## config.mk

```make
export PLATFORM = ihp-sg13g2
export DESIGN_NAME = control_loop_sequencer_flat
export DESIGN_NICKNAME = d
export VERILOG_FILES = /design/src/rtl/control_loop_sequencer_pkg.sv /design/src/rtl/control_loop_sequencer_if.sv /design/src/rtl/control_loop_sequencer_clk_enable.sv /design/src/rtl/control_loop_sequencer.sv /design/src/flat_wrapper.sv
export SDC_FILE = /design/constraint.sdc
export NUM_CORES = 1
export LEC_CHECK = 0
export BUFFER_PORTS_ARGS = -buffer_cell sg13g2_buf_2
export CAP_MARGIN = 20
export CORE_AREA = 35 35 139 142
export DETAILED_ROUTE_END_ITERATION = 6
export DIE_AREA = 0 0 174 177
export GPL_ROUTABILITY_DRIVEN = 1
export PLACE_DENSITY = 0.84
export SYNTH_ARGS = -nofsm -noshare
export SYNTH_HDL_FRONTEND = slang
export SYNTH_HIERARCHICAL = 1
export SYNTH_SLANG_ARGS = --single-unit
```

## constraint.sdc

```tcl
create_clock -name clk_in -period 1.9 [get_ports clk_in]
set_input_delay 0.19 -clock clk_in [delete_from_list [all_inputs] [get_ports clk_in]]
set_output_delay 0.19 -clock clk_in [all_outputs]
set_load 0.05 [all_outputs]
```

## src/rtl/control_loop_sequencer_pkg.sv

```systemverilog
// Shared types and constants for the control-loop sequencer.
//   loop_state_e : sequencer FSM states
//   OvrCntW      : width of the saturating dropped-tick counter
package control_loop_sequencer_pkg;

  typedef enum logic [1:0] {
    StIdle      = 2'd0,
    StSenseWait = 2'd1,
    StPidWait   = 2'd2
  } loop_state_e;

  localparam int unsigned OvrCntW = 8;

endpackage

```

## src/rtl/control_loop_sequencer_if.sv

```systemverilog
// Handshake bundle between the sequencer and the sensor / PID / PWM datapath.
//   master : sequencer side (drives start pulses, measurement, PWM update)
//   slave  : datapath side (drives done strobes and the sensor sample)
interface control_loop_sequencer_if #(
  parameter int unsigned DW = 12
) ();

  logic          sense_start_out;
  logic          sense_done_in;
  logic [DW-1:0] sense_data_in;
  logic          pid_start_out;
  logic [DW-1:0] pid_meas_out;
  logic          pid_done_in;
  logic          pwm_update_out;

  modport master (
    output sense_start_out,
    output pid_start_out,
    output pid_meas_out,
    output pwm_update_out,
    input  sense_done_in,
    input  sense_data_in,
    input  pid_done_in
  );

  modport slave (
    input  sense_start_out,
    input  pid_start_out,
    input  pid_meas_out,
    input  pwm_update_out,
    output sense_done_in,
    output sense_data_in,
    output pid_done_in
  );

endinterface

```

## src/rtl/control_loop_sequencer_clk_enable.sv

```systemverilog
// Free-running rate divider: counts 0..DIVISOR and raises tick_o for one cycle
// while the count sits at DIVISOR, giving a period of DIVISOR+1 cycles.
//   clk_in   : system clock
//   reset_in : asynchronous active-high reset
//   tick_o   : one-cycle rate tick
module control_loop_sequencer_clk_enable #(
  parameter int unsigned DIVISOR = 1
) (
  input  logic clk_in,
  input  logic reset_in,
  output logic tick_o
);

  localparam int unsigned CntW = (DIVISOR < 1) ? 1 : $clog2(DIVISOR + 1);

  logic [CntW-1:0] cnt_q, cnt_d;

  always_comb begin
    cnt_d  = cnt_q + CntW'(1);
    tick_o = 1'b0;
    if (cnt_q == CntW'(DIVISOR)) begin
      cnt_d  = '0;
      tick_o = 1'b1;
    end
  end

  always_ff @(posedge clk_in or posedge reset_in) begin
    if (reset_in) begin
      cnt_q <= '0;
    end else begin
      cnt_q <= cnt_d;
    end
  end

endmodule

```

## src/rtl/control_loop_sequencer.sv

```systemverilog
// Sequences one wall-follower control-loop iteration per rate tick:
// sensor start -> capture sample -> PID start -> PWM update. Flags waits that
// exceed TIMEOUT cycles and counts ticks dropped while an iteration is running.
//   clk_in / reset_in : clock, asynchronous active-high reset
//   enable_in         : gates the start of new iterations
//   loop_if           : sensor / PID / PWM handshake (master side)
//   busy_out          : iteration in progress
//   timeout_out       : one-cycle pulse on a hung wait
//   sense_fault_out   : sticky sensor timeout flag, cleared by a good sample
//   overrun_cnt_out   : saturating count of dropped ticks
module control_loop_sequencer
  import control_loop_sequencer_pkg::*;
#(
  parameter int unsigned LOOP_DIV = 999_999,
  parameter int unsigned TIMEOUT  = 500_000,
  parameter int unsigned DW       = 12
) (
  input  logic                      clk_in,
  input  logic                      reset_in,
  input  logic                      enable_in,
  control_loop_sequencer_if.master  loop_if,
  output logic                      busy_out,
  output logic                      timeout_out,
  output logic                      sense_fault_out,
  output logic [OvrCntW-1:0]        overrun_cnt_out
);

  localparam int unsigned TimerW = $clog2(TIMEOUT + 1);

  logic tick;

  loop_state_e         state_q, state_d;
  logic [TimerW-1:0]   timer_q, timer_d;
  logic [DW-1:0]       meas_q, meas_d;
  logic [OvrCntW-1:0]  ovr_q, ovr_d;
  logic                sense_start_q, sense_start_d;
  logic                pid_start_q, pid_start_d;
  logic                pwm_update_q, pwm_update_d;
  logic                timeout_q, timeout_d;
  logic                fault_q, fault_d;

  control_loop_sequencer_clk_enable #(
    .DIVISOR (LOOP_DIV)
  ) u_clk_enable (
    .clk_in   (clk_in),
    .reset_in (reset_in),
    .tick_o   (tick)
  );

  always_comb begin
    state_d       = state_q;
    timer_d       = timer_q;
    meas_d        = meas_q;
    ovr_d         = ovr_q;
    sense_start_d = 1'b0;
    pid_start_d   = 1'b0;
    pwm_update_d  = 1'b0;
    timeout_d     = 1'b0;
    fault_d       = fault_q;

    unique case (state_q)
      StIdle: begin
        if (tick && enable_in) begin
          sense_start_d = 1'b1;
          timer_d       = '0;
          state_d       = StSenseWait;
        end
      end
      StSenseWait: begin
        // A done in the same cycle the timer expires takes priority.
        if (loop_if.sense_done_in) begin
          meas_d      = loop_if.sense_data_in;
          fault_d     = 1'b0;
          pid_start_d = 1'b1;
          timer_d     = '0;
          state_d     = StPidWait;
        end else if (timer_q == TimerW'(TIMEOUT)) begin
          timeout_d = 1'b1;
          fault_d   = 1'b1;
          state_d   = StIdle;
        end else begin
          timer_d = timer_q + TimerW'(1);
        end
      end
      StPidWait: begin
        if (loop_if.pid_done_in) begin
          pwm_update_d = 1'b1;
          state_d      = StIdle;
        end else if (timer_q == TimerW'(TIMEOUT)) begin
          timeout_d = 1'b1;
          state_d   = StIdle;
        end else begin
          timer_d = timer_q + TimerW'(1);
        end
      end
      default: state_d = StIdle;
    endcase

    // Ticks landing mid-iteration are dropped and counted, regardless of enable.
    if (tick && (state_q != StIdle) && (ovr_q != '1)) begin
      ovr_d = ovr_q + OvrCntW'(1);
    end
  end

  always_ff @(posedge clk_in or posedge reset_in) begin
    if (reset_in) begin
      state_q       <= StIdle;
      timer_q       <= '0;
      meas_q        <= '0;
      ovr_q         <= '0;
      sense_start_q <= 1'b0;
      pid_start_q   <= 1'b0;
      pwm_update_q  <= 1'b0;
      timeout_q     <= 1'b0;
      fault_q       <= 1'b0;
    end else begin
      state_q       <= state_d;
      timer_q       <= timer_d;
      meas_q        <= meas_d;
      ovr_q         <= ovr_d;
      sense_start_q <= sense_start_d;
      pid_start_q   <= pid_start_d;
      pwm_update_q  <= pwm_update_d;
      timeout_q     <= timeout_d;
      fault_q       <= fault_d;
    end
  end

  assign loop_if.sense_start_out = sense_start_q;
  assign loop_if.pid_start_out   = pid_start_q;
  assign loop_if.pid_meas_out    = meas_q;
  assign loop_if.pwm_update_out  = pwm_update_q;
  assign busy_out                = (state_q != StIdle);
  assign timeout_out             = timeout_q;
  assign sense_fault_out         = fault_q;
  assign overrun_cnt_out         = ovr_q;

endmodule
```

## src/flat_wrapper.sv

```systemverilog
// flat-port wrapper written by rule: the top's interface ports become plain ports
module control_loop_sequencer_flat import control_loop_sequencer_pkg::*;
#(
  parameter int unsigned LOOP_DIV = 999_999,
  parameter int unsigned TIMEOUT  = 500_000,
  parameter int unsigned DW       = 12
)
  (clk_in, reset_in, enable_in, busy_out, timeout_out, sense_fault_out, overrun_cnt_out, loop_if_sense_start_out, loop_if_pid_start_out, loop_if_pid_meas_out, loop_if_pwm_update_out, loop_if_sense_done_in, loop_if_sense_data_in, loop_if_pid_done_in);
  control_loop_sequencer_if #(.DW(DW)) loop_if_i ();
  input  logic clk_in;
  input  logic reset_in;
  input  logic enable_in;
  output logic busy_out;
  output logic timeout_out;
  output logic sense_fault_out;
  output logic [OvrCntW-1:0] overrun_cnt_out;
  output wire logic [$bits(loop_if_i.sense_start_out)-1:0] loop_if_sense_start_out;
  output wire logic [$bits(loop_if_i.pid_start_out)-1:0] loop_if_pid_start_out;
  output wire logic [$bits(loop_if_i.pid_meas_out)-1:0] loop_if_pid_meas_out;
  output wire logic [$bits(loop_if_i.pwm_update_out)-1:0] loop_if_pwm_update_out;
  input wire logic [$bits(loop_if_i.sense_done_in)-1:0] loop_if_sense_done_in;
  input wire logic [$bits(loop_if_i.sense_data_in)-1:0] loop_if_sense_data_in;
  input wire logic [$bits(loop_if_i.pid_done_in)-1:0] loop_if_pid_done_in;
  assign loop_if_sense_start_out = loop_if_i.sense_start_out;
  assign loop_if_pid_start_out = loop_if_i.pid_start_out;
  assign loop_if_pid_meas_out = loop_if_i.pid_meas_out;
  assign loop_if_pwm_update_out = loop_if_i.pwm_update_out;
  assign loop_if_i.sense_done_in = loop_if_sense_done_in;
  assign loop_if_i.sense_data_in = loop_if_sense_data_in;
  assign loop_if_i.pid_done_in = loop_if_pid_done_in;
  control_loop_sequencer #(.LOOP_DIV(LOOP_DIV), .TIMEOUT(TIMEOUT), .DW(DW)) u_core (.clk_in(clk_in), .reset_in(reset_in), .enable_in(enable_in), .loop_if(loop_if_i), .busy_out(busy_out), .timeout_out(timeout_out), .sense_fault_out(sense_fault_out), .overrun_cnt_out(overrun_cnt_out));
endmodule
```

==> results of run 1 <==
## final cells by class
class,instances,area (µm²)
multi-input combinational,217,2360
timing repair buffer,63,552
clock buffer,17,392
sequential,66,3230
inverter,13,70.8
fill,526,3900
clock inverter,14,76.2
## per-stage QoR
step	instance area, µm²	hold slack, ns	cells
4_1_cts	6660	0.0242	387
3_5_place_dp	6190	0.288	356
6_report	6680	0.0349	390
5_1_grt	6680	0.00847	390
3_3_place_gp	6190	0.275	356
2_1_floorplan	5720	0.267	302
## state kept, by name (all words and copies together) (netlist names), 2 cells and up
| register | flops |
|---|---|
| u_core/loop_if.pid_meas_out | 12 |
| u_core/timer_q | 19 |
| u_core/state_q | 2 |
| u_core/u_clk_enable/cnt_q | 20 |
| u_core/overrun_cnt_out | 8 |
## placed cells by master (no fill, tap or decap), drive strengths merged, types with 6 or more instances in the layout
master	instances
xor2	6
o21ai	21
inv	27
nor2b	6
or2	8
nor3	11
nor4	6
or3	12
nor2	26
buf	80
nand2	23
nand3	11
a21oi	24
xnor2	14
nand4	9
and2	6
mux2	16
or4	6
dfrbpq	66
## worst max-delay path, delay by kind of cell (launching register included)
family	cells	cell delay, ns
and+or+nand+nor	5	0.78
buffers and inverters	3	0.45
DFF	1	0.23
AOI/OAI and AO/OA	2	0.13
## worst min path at each step
stage,from,to
floorplan,u_core/u_clk_enable/cnt_q[15],u_core/u_clk_enable/cnt_q[15]
global placement,u_core/sense_fault_out,u_core/sense_fault_out
detailed placement,u_core/overrun_cnt_out[5],u_core/overrun_cnt_out[5]
CTS,loop_if_pid_done_in,u_core/loop_if.pwm_update_out
global route,loop_if_pid_done_in,u_core/loop_if.pwm_update_out
finish,loop_if_pid_done_in,u_core/loop_if.pwm_update_out
## logic make-up (layout without fill, tap and decap cells)
| logic type | count (synthesis) | after routing |
|---|---|---|
| AOI/OAI and AO/OA | 48 | 48 |
| xor gates and xnor gates | 20 | 20 |
| buffers and inverters | 19 | 107 |
| DFF | 66 | 66 |
| muxes | 16 | 16 |
| and+or+nand+nor | 133 | 133 |
## metal layers
metal | share of wire [%] | GRT usage, % | vias up
Metal1 | - | - | 1280
Metal2 | 63 | 12.4 | 1054
Metal3 | 35 | 5.89 | 28
Metal4 | 1.1 | 0 | 0
Metal5 | 0 | 0 | -
## power by group
group          switching (W)  internal (W)
registers         0.00000465       0.00186
clock network       0.000389      0.000655
logic              0.0000263     0.0000170
==> out/qor.log, run 1 <==
qor: clocking.cts-buffers-inserted 17
qor: placed_design.gp_congestion 0.480
qor: worst_setup_path.timing.critical_path.cells nand4_1 > or2_2 > nor3_2 > buf_1 > nand2_1 > o21ai_1 > and2_1 > buf_2 > buf_8 > a21oi_1
qor: clocking.post_cts_resize_count 0
qor: synth.synth_seq_cells 66
qor: drt.metal2Wirelength 6280 µm
qor: synth.synth_top_cells_by_count 66 x sg13g2_dfrbpq_1, 26 x sg13g2_nor2_1, 23 x sg13g2_a21oi_1, 22 x sg13g2_nand2_1, 21 x sg13g2_o21ai_1
qor: sta.rsz_0062_raised_after_global_routing no
qor: die.die-area 30800 µm²
qor: synth.synth_comb_area_leader simple AND/OR/NAND/NOR gates
qor: drt.route.antenna.remaining_nets 0
qor: sta.finalSetupTns 0 ns
qor: sta.maxSlewHeadroom 88.9%
qor: die.chipHeight 177 µm
qor: outcome.violations max-fanout violations
qor: drt.metal3_length 3510 µm
qor: worst_setup_path.worst_setup_path_start_kind flop
qor: worst_hold_path.hold_path_depth 2
qor: placed_design.detailedPlacementHpwl 7660 µm
qor: synth.postSynth.topFlopCell sg13g2_dfrbpq_1
qor: synth.seq_area_frac_synth 56.5%
qor: placed_design.dpl_worst_slack 0.153 ns
qor: clocking.cts_htree_levels 4
qor: sta.tightest_slew 0.279 ns
qor: drt.routedWlPerCell 25.4 µm
qor: synth.yosysWarningCount 5
qor: sta.period_share 90.3%
qor: sta.finalMaxSlewViolations 0
qor: worst_setup_path.timing.critical_path.fanout_max 8
qor: clocking.clock_tree.buffer_depth 2
qor: worst_setup_path.worstReg2RegEnd u_core/timer_q[9]
qor: grt.maximum_number_of_pins_on_one_net_before_global_route_repair 17
qor: synth.synth.top_cell.area_share 56.5%
qor: sta.clock-skew-final 0.00278 ns
qor: worst_hold_path.hold_class in2reg
qor: grt.wire_length_of_the_first_global_routing_pass 15400 µm
qor: final_layout.area_growth_syn_to_layout 16.7%
qor: sta.fmax 583 MHz
qor: sta.setup_violators_final 0
qor: clocking.clk-insertion-delay-late 0.33 ns
qor: grt.number_of_global_route_vias_before_repair 2376
qor: job.max_cap_violations 0
qor: placed_design.numPortBuffers 42
qor: grt.grt_antenna_before_repair 0
qor: outcome.status finished, violations left
qor: worst_setup_path.reg2reg_setup_slack 0.18 ns
qor: die.pin_count 43
qor: synth.syn_area 5720 µm²
qor: die.tapCellCount 0
qor: sta.final_critical_path_setup_slack 0.185 ns
qor: synth.yosys.area.top_type sg13g2_dfrbpq_1
qor: synth.yosysMostFrequentCell sg13g2_dfrbpq_1
qor: die.core_region_area 10600 µm²
qor: worst_setup_path.critical_path_required 2.10 ns
qor: pwr.vdd.ir_drop.worst 4.44 mV
qor: synth.syn-mean-instance-area 18.9 µm²
qor: final_layout.finish.net_count 395
qor: worst_setup_path.critPathLaunch u_core/u_clk_enable/cnt_q[1]
qor: drt.drt-initial-drc-count 87
qor: clocking.clkTransAtPathRegs 0.03 ns
qor: synth.synth_simple_gate_area_share 23.1%
qor: drt.drt_wl_total 9900 µm
qor: synth.ys_top_cells_by_area sg13g2_dfrbpq_1 56%, sg13g2_mux2_1 5.1%, sg13g2_a21oi_1 3.6%, sg13g2_xnor2_1 3.6%, sg13g2_o21ai_1 3.3%
qor: worst_setup_path.critPathArrivalTime 1.92 ns
qor: drt.remaining_drc_errors 0
qor: grt.grt_overflow_total 0
qor: final_layout.insertedDiodeCount 0
qor: pwr.p_per_area 442 nW/µm²
qor: worst_setup_path.critPathMaxStageDelay 0.23 ns
qor: synth.synth.net_count 319
qor: grt.grt_usage 4.38%
qor: clocking.cts_hold_buffers 0
qor: synth.synth_compound_gate_area_share 7.89%
qor: drt.post_drt_via_cell_ratio 6.06
qor: synth.synth_xor_xnor_area_share 5.07%
qor: pwr.total_leakage_power 282 nW
qor: final_layout.layout-drive-gt1-share 20.0%
qor: sta.pins_over_their_fanout_limit 1
qor: die.rows 27
qor: drt.metal4RoutedLength 108 µm
qor: clocking.tritoncts_clock_tree built
qor: synth.netlist_instances 302
qor: worst_setup_path.timing.reg2reg.worst_path_depth 10
qor: pwr.power.total 0.00296 W
qor: synth.post_synth_num_cell_types 34
qor: worst_setup_path.rr_startpoint u_core/u_clk_enable/cnt_q[1]
qor: worst_setup_path.critPathKind reg2reg
qor: die.fp.dieW 174 µm
qor: worst_setup_path.setup.worst_path.end u_core/timer_q[9]
qor: drt.detail_route.first_pass.iterations 4
qor: clocking.post-cts-setup-buffer-count 0
qor: clocking.cts_root_buffer sg13g2_buf_4
qor: final_layout.final_core_utilization 63.1%
qor: worst_setup_path.end_kind flop
qor: sta.finalHoldViolCount 0
qor: sta.finalWorstPathRequiredPeriod 1.72 ns
qor: worst_setup_path.critical_path.slowest_cell sg13g2_dfrbpq_1
qor: clocking.cts.sink_count 66
qor: drt.route.vias.total 2362
qor: die.start_util 54.1%
qor: synth.post_synth_mux_area_share 5.07%
(Power assumes the default switching activity.)
==> run 2: changes to the inputs <==
--- a/config.mk
+++ b/config.mk
@@ -7,12 +7,11 @@
 export LEC_CHECK = 0
 export BUFFER_PORTS_ARGS = -buffer_cell sg13g2_buf_2
 export CAP_MARGIN = 20
-export CORE_AREA = 35 35 139 142
+export CORE_AREA = 35 35 142 145
 export DETAILED_ROUTE_END_ITERATION = 6
-export DIE_AREA = 0 0 174 177
+export DIE_AREA = 0 0 177 180
 export GPL_ROUTABILITY_DRIVEN = 1
 export PLACE_DENSITY = 0.84
 export SYNTH_ARGS = -nofsm -noshare
 export SYNTH_HDL_FRONTEND = slang
-export SYNTH_HIERARCHICAL = 1
 export SYNTH_SLANG_ARGS = --single-unit
==> run 2 against run 1 <==
  * The flow still finishes with violations (max-fanout violations)
  * Routed wire length grew 21%
  * First-iteration DRC count grew 130%
  * Clock-buffer cell count is the same
  * Cell area grew 4.9%
  * Power grew 1.1%
  * Utilization shrank 0.99 points
  * Sequential share of layout area shrank 2.3 points
  * Synthesized cell count grew 14%
  * Critical path type unchanged
  * Critical endpoint is now u_core.timer_q[15]
  * Clock power is essentially flat
  * Clock skew is essentially flat
==> out/qor.log, run 2 <==
qor: synth.ys_top_cells_by_area sg13g2_dfrbpq_1 53%, sg13g2_o21ai_1 4.7%, sg13g2_xnor2_1 4.7%, sg13g2_mux2_1 4.1%, sg13g2_nand3_1 3.7% [was sg13g2_dfrbpq_1 56%, sg13g2_mux2_1 5.1%, sg13g2_a21oi_1 3.6%, sg13g2_xnor2_1 3.6%, sg13g2_o21ai_1 3.3%]
qor: sta.finalWorstPathRequiredPeriod 1.67 ns [was 1.72 ns]
qor: final_layout.most_frequent_standard_cell_in_the_layout_excluding_fill_and_tap_cells sg13g2_dfrbpq_1 [unchanged]
qor: sta.clock-skew-final 0.00273 ns [was 0.00278 ns]
qor: die.chipHeight 180 µm [was 177 µm]
qor: sta.final_critical_path_setup_slack 0.231 ns [was 0.185 ns]
qor: synth.synth_top_cells_by_count 66 x sg13g2_dfrbpq_1, 32 x sg13g2_o21ai_1, 25 x sg13g2_nand3_1, 21 x sg13g2_inv_1 [was 66 x sg13g2_dfrbpq_1, 26 x sg13g2_nor2_1, 23 x sg13g2_a21oi_1, 22 x sg13g2_nand2_1, 21 x sg13g2_o21ai_1]
qor: synth.netlist_instances 344 [was 302]
qor: worst_setup_path.worst_setup_path_start_kind flop [unchanged]
qor: final_layout.finish.net_count 433 [was 395]
qor: clocking.cts_root_buffer sg13g2_buf_4 [unchanged]
qor: outcome.status finished, violations left [unchanged]
qor: die.die-area 31900 µm² [was 30800 µm²]
qor: worst_setup_path.critPathArrivalTime 1.87 ns [was 1.92 ns]
qor: synth.synth.net_count 361 [was 319]
qor: clocking.cts_hold_buffers 0 [unchanged]
qor: drt.route.vias.total 2908 [was 2362]
qor: clocking.tritoncts_clock_tree built [unchanged]
qor: synth.postSynth.topFlopCell sg13g2_dfrbpq_1 [unchanged]
qor: drt.drt-initial-drc-count 204 [was 87]
qor: grt.grt_usage 5.08% [was 4.38%]
qor: synth.synth_seq_cells 66 [unchanged]
qor: die.pin_count 43 [unchanged]
qor: synth.syn-mean-instance-area 17.8 µm² [was 18.9 µm²]
qor: pwr.total_leakage_power 309 nW [was 282 nW]
qor: worst_setup_path.rr_startpoint u_core.u_clk_enable.cnt_q[10] [was u_core/u_clk_enable/cnt_q[1]]
qor: pwr.vdd.ir_drop.worst 3.64 mV [was 4.44 mV]
qor: synth.post_synth_num_cell_types 31 [was 34]
qor: sta.maxSlewHeadroom 82.5% [was 88.9%]
qor: synth.yosysWarningCount 1 [was 5]
qor: worst_setup_path.critPathLaunch u_core.u_clk_enable.cnt_q[10] [was u_core/u_clk_enable/cnt_q[1]]
qor: placed_design.detailedPlacementHpwl 8960 µm [was 7660 µm]
qor: placed_design.numPortBuffers 42 [unchanged]
qor: drt.drt_wl_total 12000 µm [was 9900 µm]
qor: outcome.violations max-fanout violations [unchanged]
qor: sta.finalSetupTns 0 ns [unchanged]
qor: grt.grt_antenna_before_repair 0 [unchanged]
qor: grt.number_of_global_route_vias_before_repair 2779 [was 2376]
qor: placed_design.gp_congestion 0.478 [was 0.480]
qor: grt.maximum_number_of_pins_on_one_net_before_global_route_repair 17 [unchanged]
qor: die.rows 28 [was 27]
qor: job.max_cap_violations 0 [unchanged]
qor: sta.fmax 599 MHz [was 583 MHz]
qor: final_layout.insertedDiodeCount 0 [unchanged]
qor: sta.rsz_0062_raised_after_global_routing no [unchanged]
qor: final_layout.largest_register_ff_count 20 [unchanged]
qor: final_layout.registers.top_by_ff_count u_core.u_clk_enable.cnt_q [was u_core/u_clk_enable/cnt_q]
qor: worst_setup_path.end_kind flop [unchanged]
qor: grt.grt_overflow_total 0 [unchanged]
qor: die.start_util 54.4% [was 54.1%]
qor: die.core_region_area 11300 µm² [was 10600 µm²]
qor: clocking.post_cts_resize_count 0 [unchanged]
qor: final_layout.layout_common_cells 66 x sg13g2_dfrbpq_1, 42 x sg13g2_buf_2, 35 x sg13g2_inv_1, 32 x sg13g2_o21ai_1, 27 x sg13g2_buf_1 [was 66 x sg13g2_dfrbpq_1, 43 x sg13g2_buf_2, 27 x sg13g2_inv_1, 26 x sg13g2_nor2_1, 23 x sg13g2_a21oi_1]
qor: synth.synth.top_cell.area_share 52.7% [was 56.5%]
qor: final_layout.layout-drive-gt1-share 15.2% [was 20.0%]
qor: die.tapCellCount 0 [unchanged]
qor: clocking.clock_tree.buffer_depth 2 [unchanged]
qor: worst_hold_path.hold_path_startpoint loop_if_sense_data_in[11] [was loop_if_pid_done_in]
qor: final_layout.area_growth_syn_to_layout 14.2% [was 16.7%]
qor: grt.wire_length_of_the_first_global_routing_pass 18600 µm [was 15400 µm]
qor: synth.syn_area 6140 µm² [was 5720 µm²]
qor: clocking.cts-buffers-inserted 17 [unchanged]
qor: clocking.clk-insertion-delay-late 0.33 ns [about the same]
qor: drt.remaining_drc_errors 0 [unchanged]
qor: worst_hold_path.hold_class in2reg [unchanged]
qor: worst_setup_path.critical_path_required 2.10 ns [about the same]
qor: sta.period_share 87.9% [was 90.3%]
qor: drt.routedWlPerCell 28.1 µm [was 25.4 µm]
qor: pwr.p_per_area 426 nW/µm² [was 442 nW/µm²]
qor: synth.yosys.area.top_type sg13g2_dfrbpq_1 [unchanged]
qor: worst_setup_path.timing.critical_path.fanout_max 8 [unchanged]
qor: drt.detail_route.first_pass.iterations 4 [unchanged]
qor: drt.route.antenna.remaining_nets 0 [unchanged]
qor: sta.setup_violators_final 0 [unchanged]
qor: synth.yosysMostFrequentCell sg13g2_dfrbpq_1 [unchanged]
qor: clocking.clkTransAtPathRegs 0.03 ns [about the same]
qor: clocking.post-cts-setup-buffer-count 0 [unchanged]
qor: drt.post_drt_via_cell_ratio 6.79 [was 6.06]
qor: final_layout.final_core_utilization 62.1% [was 63.1%]
qor: sta.finalHoldViolCount 0 [unchanged]
qor: worst_setup_path.critPathKind reg2reg [unchanged]
qor: sta.finalMaxSlewViolations 0 [unchanged]
qor: sta.pins_over_their_fanout_limit 1 [unchanged]
qor: synth.seq_area_frac_synth 52.7% [was 56.5%]
qor: die.fp.dieW 177 µm [was 174 µm]
qor: clocking.cts.sink_count 66 [unchanged]
qor: clocking.cts_htree_levels 4 [unchanged]
qor: sta.tightest_slew 0.438 ns [was 0.279 ns]
qor: placed_design.dpl_worst_slack 0.250 ns [was 0.153 ns]
-- run 2: cell types whose count changed in the layout (fill, tap and decap cells not counted), sizes merged, moves of 11 or more --
cell   change
or3       -12
nand3     +14
a21oi     -15
o21ai     +11
-- run 2: power breakdown --
part | internal [W] | switching (W)
registers | 0.00187 | 0.00000953
clock network | 0.000656 | 0.000402
logic | 0.0000181 | 0.0000310
total | 0.00254 | 0.000443
-- run 2: area by class of cell --
class,count,area (µm²)
Clock inverter,14,76.2
Fill cell,560,4270
Timing Repair Buffer,69,577
Sequential cell,66,3230
Inverter,21,114
Multi-Input combinational cell,241,2620
Clock buffer,17,392
-- run 2: cells by family (layout without fill, tap and decap cells) --
kind of cell	count (synthesis)	after routing	share of synthesized area, %
AOI/OAI and AO/OA	57	57	9.19
xor gates and xnor gates	23	23	5.44
buffers and inverters	37	121	4.70
DFF	66	66	52.7
muxes	14	14	4.14
and+or+nand+nor	147	147	23.9
-- run 2: worst paths after layout --
check / to / slack [ns] / cells past startpoint
worst max-delay path: u_core.timer_q[15] / 0.23 / 6
worst min-delay path: u_core.loop_if.pid_meas_out[11] / 0.05 / 2
worst max register to register: u_core.timer_q[15] / 0.23 / 6
worst min register to register: u_core.u_clk_enable.cnt_q[3] / 0.29 / 1
max in group asynchronous: u_core.timer_q[14] / 1.14 / 4
min in group asynchronous: u_core.loop_if.pid_start_out / 0.20 / 2
-- run 2: per-stage QoR --
| step | std cells | power [W] | instance area (µm²) | hold WS (ns) |
|---|---|---|---|---|
| after global placement | 397 | 0.00194 | 6540 | 0.277 |
| after floorplan | 344 | 0.00192 | 6140 | 0.269 |
| after global routing | 428 | 0.00307 | 7010 | 0.0234 |
| after CTS | 428 | 0.00300 | 7010 | 0.0351 |
| final | 428 | 0.00299 | 7010 | 0.0504 |
| after detailed placement | 397 | 0.00195 | 6540 | 0.287 |
-- run 2: worst max-delay path: stages, from the launching register on --
cell and delay [ns]:
sg13g2_dfrbpq_1 0.23, sg13g2_nor4_2 0.15, sg13g2_nand4_1 0.30, sg13g2_nor4_2 0.41
sg13g2_buf_1 0.28, sg13g2_o21ai_1 0.11, sg13g2_o21ai_1 0.05
-- run 2: routing by layer --
| metal | up-vias | GRT usage, % | routed length [µm] |
|---|---|---|---|
| Metal1 | 1444 | - | - |
| Metal2 | 1344 | 14.4 | 7060 |
| Metal3 | 120 | 6.65 | 4410 |
| Metal4 | 0 | 0.0537 | 546 |
| Metal5 | - | 0 | 0 |
==> run 3: changes to the inputs <==
--- a/config.mk
+++ b/config.mk
@@ -12,6 +12,7 @@
 export DIE_AREA = 0 0 177 180
 export GPL_ROUTABILITY_DRIVEN = 1
 export PLACE_DENSITY = 0.84
+export SETUP_SLACK_MARGIN = 0.5
 export SYNTH_ARGS = -nofsm -noshare
 export SYNTH_HDL_FRONTEND = slang
 export SYNTH_SLANG_ARGS = --single-unit
==> run 3 against run 2 <==
  * The flow still finishes with violations (max-fanout violations)
  * Register-to-register slack improved by 0.30 ns
  * Worst hold slack improved by 0.0042 ns
  * Final cell count increased by 4.2%
  * Sequential cell count unchanged
  * Via count grew 5.0%
  * Cell area up 3.1%
  * Power is 0.33% higher
  * Utilization increased by 1.9 points
  * Combinational power fell by 0.8%
  * Clock skew rose by 0.0019 ns
  * Sequential share of layout area shrank 1.3 points
  * Sequential power hardly changed
  * Critical endpoint is now u_core.timer_q[18]
  * Largest power group unchanged
==> out/qor.log, run 3 (synthesis gave the netlist of run 2 again) <==
qor: sta.pins_over_their_fanout_limit 1 [unchanged]
qor: die.rows 28 [unchanged]
qor: drt.detail_route.first_pass.iterations 4 [unchanged]
qor: worst_setup_path.critical_path.slowest_cell sg13g2_nand4_1 [was sg13g2_nor4_2]
qor: worst_setup_path.reg2reg_setup_slack 0.53 ns [was 0.23 ns]
qor: sta.finalMaxSlewViolations 0 [unchanged]
qor: worst_setup_path.timing.critical_path.cells and4_1 > nand4_1 > nor4_1 > o21ai_1 > nand3_1 [was nor4_2 > nand4_1 > nor4_2 > buf_1 > o21ai_1 > o21ai_1]
qor: grt.maximum_number_of_pins_on_one_net_before_global_route_repair 17 [unchanged]
qor: sta.tightest_slew 0.330 ns [was 0.438 ns]
qor: grt.grt.metal3_usage 6.59% [was 6.65%]
qor: worst_hold_path.hold_path_depth 2 [unchanged]
qor: sta.maxSlewHeadroom 86.8% [was 82.5%]
qor: final_layout.layout_common_cells 61 x sg13g2_dfrbpq_1, 46 x sg13g2_buf_2, 37 x sg13g2_buf_1, 34 x sg13g2_inv_1, 32 x sg13g2_o21ai_1 [was 66 x sg13g2_dfrbpq_1, 42 x sg13g2_buf_2, 35 x sg13g2_inv_1, 32 x sg13g2_o21ai_1, 27 x sg13g2_buf_1]
qor: sta.clock-skew-final 0.00464 ns [was 0.00273 ns]
qor: worst_setup_path.critPathLaunch u_core.timer_q[1] [was u_core.u_clk_enable.cnt_q[10]]
qor: sta.rsz_0062_raised_after_global_routing yes [was no]
qor: final_layout.postLayoutCellArea 7230 µm² [was 7010 µm²]
qor: final_layout.most_frequent_standard_cell_in_the_layout_excluding_fill_and_tap_cells sg13g2_dfrbpq_1 [unchanged]
qor: worst_setup_path.timing.reg2reg.worst_path_depth 5 [was 6]
qor: worst_hold_path.hold-path-endpoint u_core.loop_if.pid_meas_out[7] [was u_core.loop_if.pid_meas_out[11]]
qor: sta.finalHoldViolCount 0 [unchanged]
qor: worst_setup_path.critPathArrivalTime 1.58 ns [was 1.87 ns]
qor: clocking.clock_tree.buffer_depth 2 [unchanged]
qor: die.die-area 31900 µm² [unchanged]
qor: sta.fmax 731 MHz [was 599 MHz]
qor: die.fp.dieW 177 µm [unchanged]
qor: drt.metal3_length 4440 µm [was 4410 µm]
qor: final_layout.layout-drive-gt1-share 18.6% [was 15.2%]
qor: sta.worst_hold_slack 0.0546 ns [was 0.0504 ns]
qor: outcome.status finished, violations left [unchanged]
qor: worst_setup_path.worst_setup_path_start_kind flop [unchanged]
qor: pwr.vdd.ir_drop.worst 4.05 mV [was 3.64 mV]
qor: placed_design.area_post_placement 6530 µm² [was 6540 µm²]
qor: final_layout.filler_cell_count 531 [was 560]
qor: final_layout.final_core_utilization 64.1% [was 62.1%]
qor: grt.globalRoute.busiestLayer Metal2 [unchanged]
qor: worst_setup_path.critical_path_required 2.11 ns [was 2.10 ns]
qor: drt.drt_wl_total 12700 µm [was 12000 µm]
qor: die.start_util 54.4% [unchanged]
qor: placed_design.detailedPlacementHpwl 9160 µm [was 8960 µm]
qor: worst_setup_path.rr_startpoint u_core.timer_q[1] [was u_core.u_clk_enable.cnt_q[10]]
qor: clocking.tritoncts_clock_tree built [unchanged]
qor: grt.grt_overflow_total 0 [unchanged]
qor: outcome.violations max-fanout violations [unchanged]
qor: worst_setup_path.critPathMaxStageDelay 0.33 ns [was 0.41 ns]
qor: worst_setup_path.end_kind flop [unchanged]
qor: grt.number_of_global_route_vias_before_repair 2829 [was 2779]
qor: final_layout.largest_register_ff_count 20 [unchanged]
qor: drt.drt-initial-drc-count 188 [was 204]
qor: drt.route.antenna.remaining_nets 0 [unchanged]
qor: job.max_cap_violations 0 [unchanged]
qor: final_layout.finish.net_count 451 [was 433]
qor: clocking.cts.sink_count 66 [unchanged]
qor: drt.remaining_drc_errors 0 [unchanged]
qor: die.tapCellCount 0 [unchanged]
qor: worst_setup_path.critical_path_buf_inv_count 0 [was 1]
qor: final_layout.registers.top_by_ff_count u_core.u_clk_enable.cnt_q [unchanged]
qor: worst_setup_path.worstReg2RegEnd u_core.timer_q[18] [was u_core.timer_q[15]]
qor: die.chipHeight 180 µm [unchanged]
qor: final_layout.area_growth_syn_to_layout 17.7% [was 14.2%]
qor: drt.routedWlPerCell 28.4 µm [was 28.1 µm]
qor: pwr.total_leakage_power 301 nW [was 309 nW]
qor: pwr.p_per_area 415 nW/µm² [was 426 nW/µm²]
qor: placed_design.numPortBuffers 42 [unchanged]
qor: drt.metal4RoutedLength 790 µm [was 546 µm]
qor: grt.grt_use_metal4 0.121% [was 0.0537%]
qor: sta.period_share 72.0% [was 87.9%]
qor: drt.metal2Wirelength 7440 µm [was 7060 µm]
qor: sta.finalSetupTns 0 ns [unchanged]
qor: placed_design.gp_congestion 0.473 [was 0.478]
qor: clocking.cts-buffers-inserted 17 [unchanged]
qor: clocking.cts_htree_levels 4 [unchanged]
qor: clocking.clkTransAtPathRegs 0.03 ns [about the same]
qor: worst_setup_path.timing.critical_path.fanout_max 8 [unchanged]
qor: sta.setup_violators_final 0 [unchanged]
qor: final_layout.insertedDiodeCount 0 [unchanged]
qor: worst_hold_path.hold_path_startpoint loop_if_sense_data_in[7] [was loop_if_sense_data_in[11]]
qor: worst_hold_path.hold_class in2reg [unchanged]
qor: worst_setup_path.category_of_cells_accounting_for_the_largest_share_of_critical_path_delay simple AND/OR/NAND/NOR gates [unchanged]
qor: clocking.clk-insertion-delay-late 0.33 ns [about the same]
qor: drt.route.vias.total 3053 [was 2908]
qor: drt.post_drt_via_cell_ratio 6.85 [was 6.79]
qor: worst_setup_path.critPathKind reg2reg [unchanged]
qor: grt.grt_antenna_before_repair 0 [unchanged]
qor: grt.grt_usage 5.16% [was 5.08%]
qor: sta.finalWorstPathRequiredPeriod 1.37 ns [was 1.67 ns]
qor: grt.wire_length_of_the_first_global_routing_pass 19100 µm [was 18600 µm]
qor: die.pin_count 43 [unchanged]
qor: clocking.cts_root_buffer sg13g2_buf_4 [unchanged]
qor: grt.grt_use_metal2 14.7% [was 14.4%]
qor: die.core_region_area 11300 µm² [unchanged]
==> run 3: changes by cell type in the layout (fill, tap and decap cells not counted), moves of 2 or more <==
cell             change
sg13g2_nor4_1        -2
sg13g2_nor4_2        +2
sg13g2_dfrbpq_2      +5
sg13g2_dfrbpq_1      -5
sg13g2_buf_2         +4
sg13g2_buf_1        +10
sg13g2_buf_4         +3
==> run 3: final cells by class <==
| class | count | area [µm²] | area share [%] |
|---|---|---|---|
| flip-flops and latches | 66 | 3240 | 44.9 |
| clock buffers | 17 | 392 | 5.42 |
| repair buffers | 87 | 753 | 10.4 |
| multi-input cells | 241 | 2650 | 36.6 |
| inverters | 21 | 116 | 1.61 |
| clock inverters | 14 | 76.2 | 1.05 |
==> run 3: worst register-to-register path, stage by stage (launching register included) <==
cell             delay (ns)
sg13g2_dfrbpq_1        0.26
sg13g2_and4_1          0.27
sg13g2_nand4_1         0.33
sg13g2_nor4_1          0.25
sg13g2_o21ai_1         0.08
sg13g2_nand3_1         0.06
==> run 3: stage by stage <==
stage                     instances  total power (W)  setup WS (ns)
after CTS                       433          0.00300          0.502
after global placement          395          0.00194          0.389
final                           446          0.00300          0.532
after detailed placement        395          0.00195          0.323
after floorplan                 344          0.00192          0.559
after global routing            446          0.00307          0.450
==> run 3: routing by layer <==
metal / part of all wire [%] / vias up
Metal5: 0 / -
Metal1: - / 1480
Metal2: 59 / 1421
Metal4: 6.2 / 0
Metal3: 35 / 152
==> run 3: what timing repair did <==
action	in CTS	in global routing
pin swaps	3	6
gates resized for setup	0	15
endpoints found under the hold margin	0	0
hold buffers	0	0
setup buffers	7	13
setup endpoints to repair	26	37
==> run 3: worst max-delay path by stage <==
stage                                    end  slack, ns  depth (start not counted)
2_1_floorplan             u_core.timer_q[14]       0.56                          6
3_3_place_gp              u_core.timer_q[17]       0.39                          6
3_5_place_dp              u_core.timer_q[16]       0.32                          6
4_1_cts        u_core.u_clk_enable.cnt_q[19]       0.50                          5
5_1_grt                   u_core.timer_q[18]       0.45                          5
6_report                  u_core.timer_q[18]       0.53                          5
==> run 3: where the power goes <==
group	switching (W)	total, W	internal, W
sequential	0.00000922	0.00188	0.00187
clock	0.000412	0.00107	0.000656
combinational	0.0000311	0.0000488	0.0000176
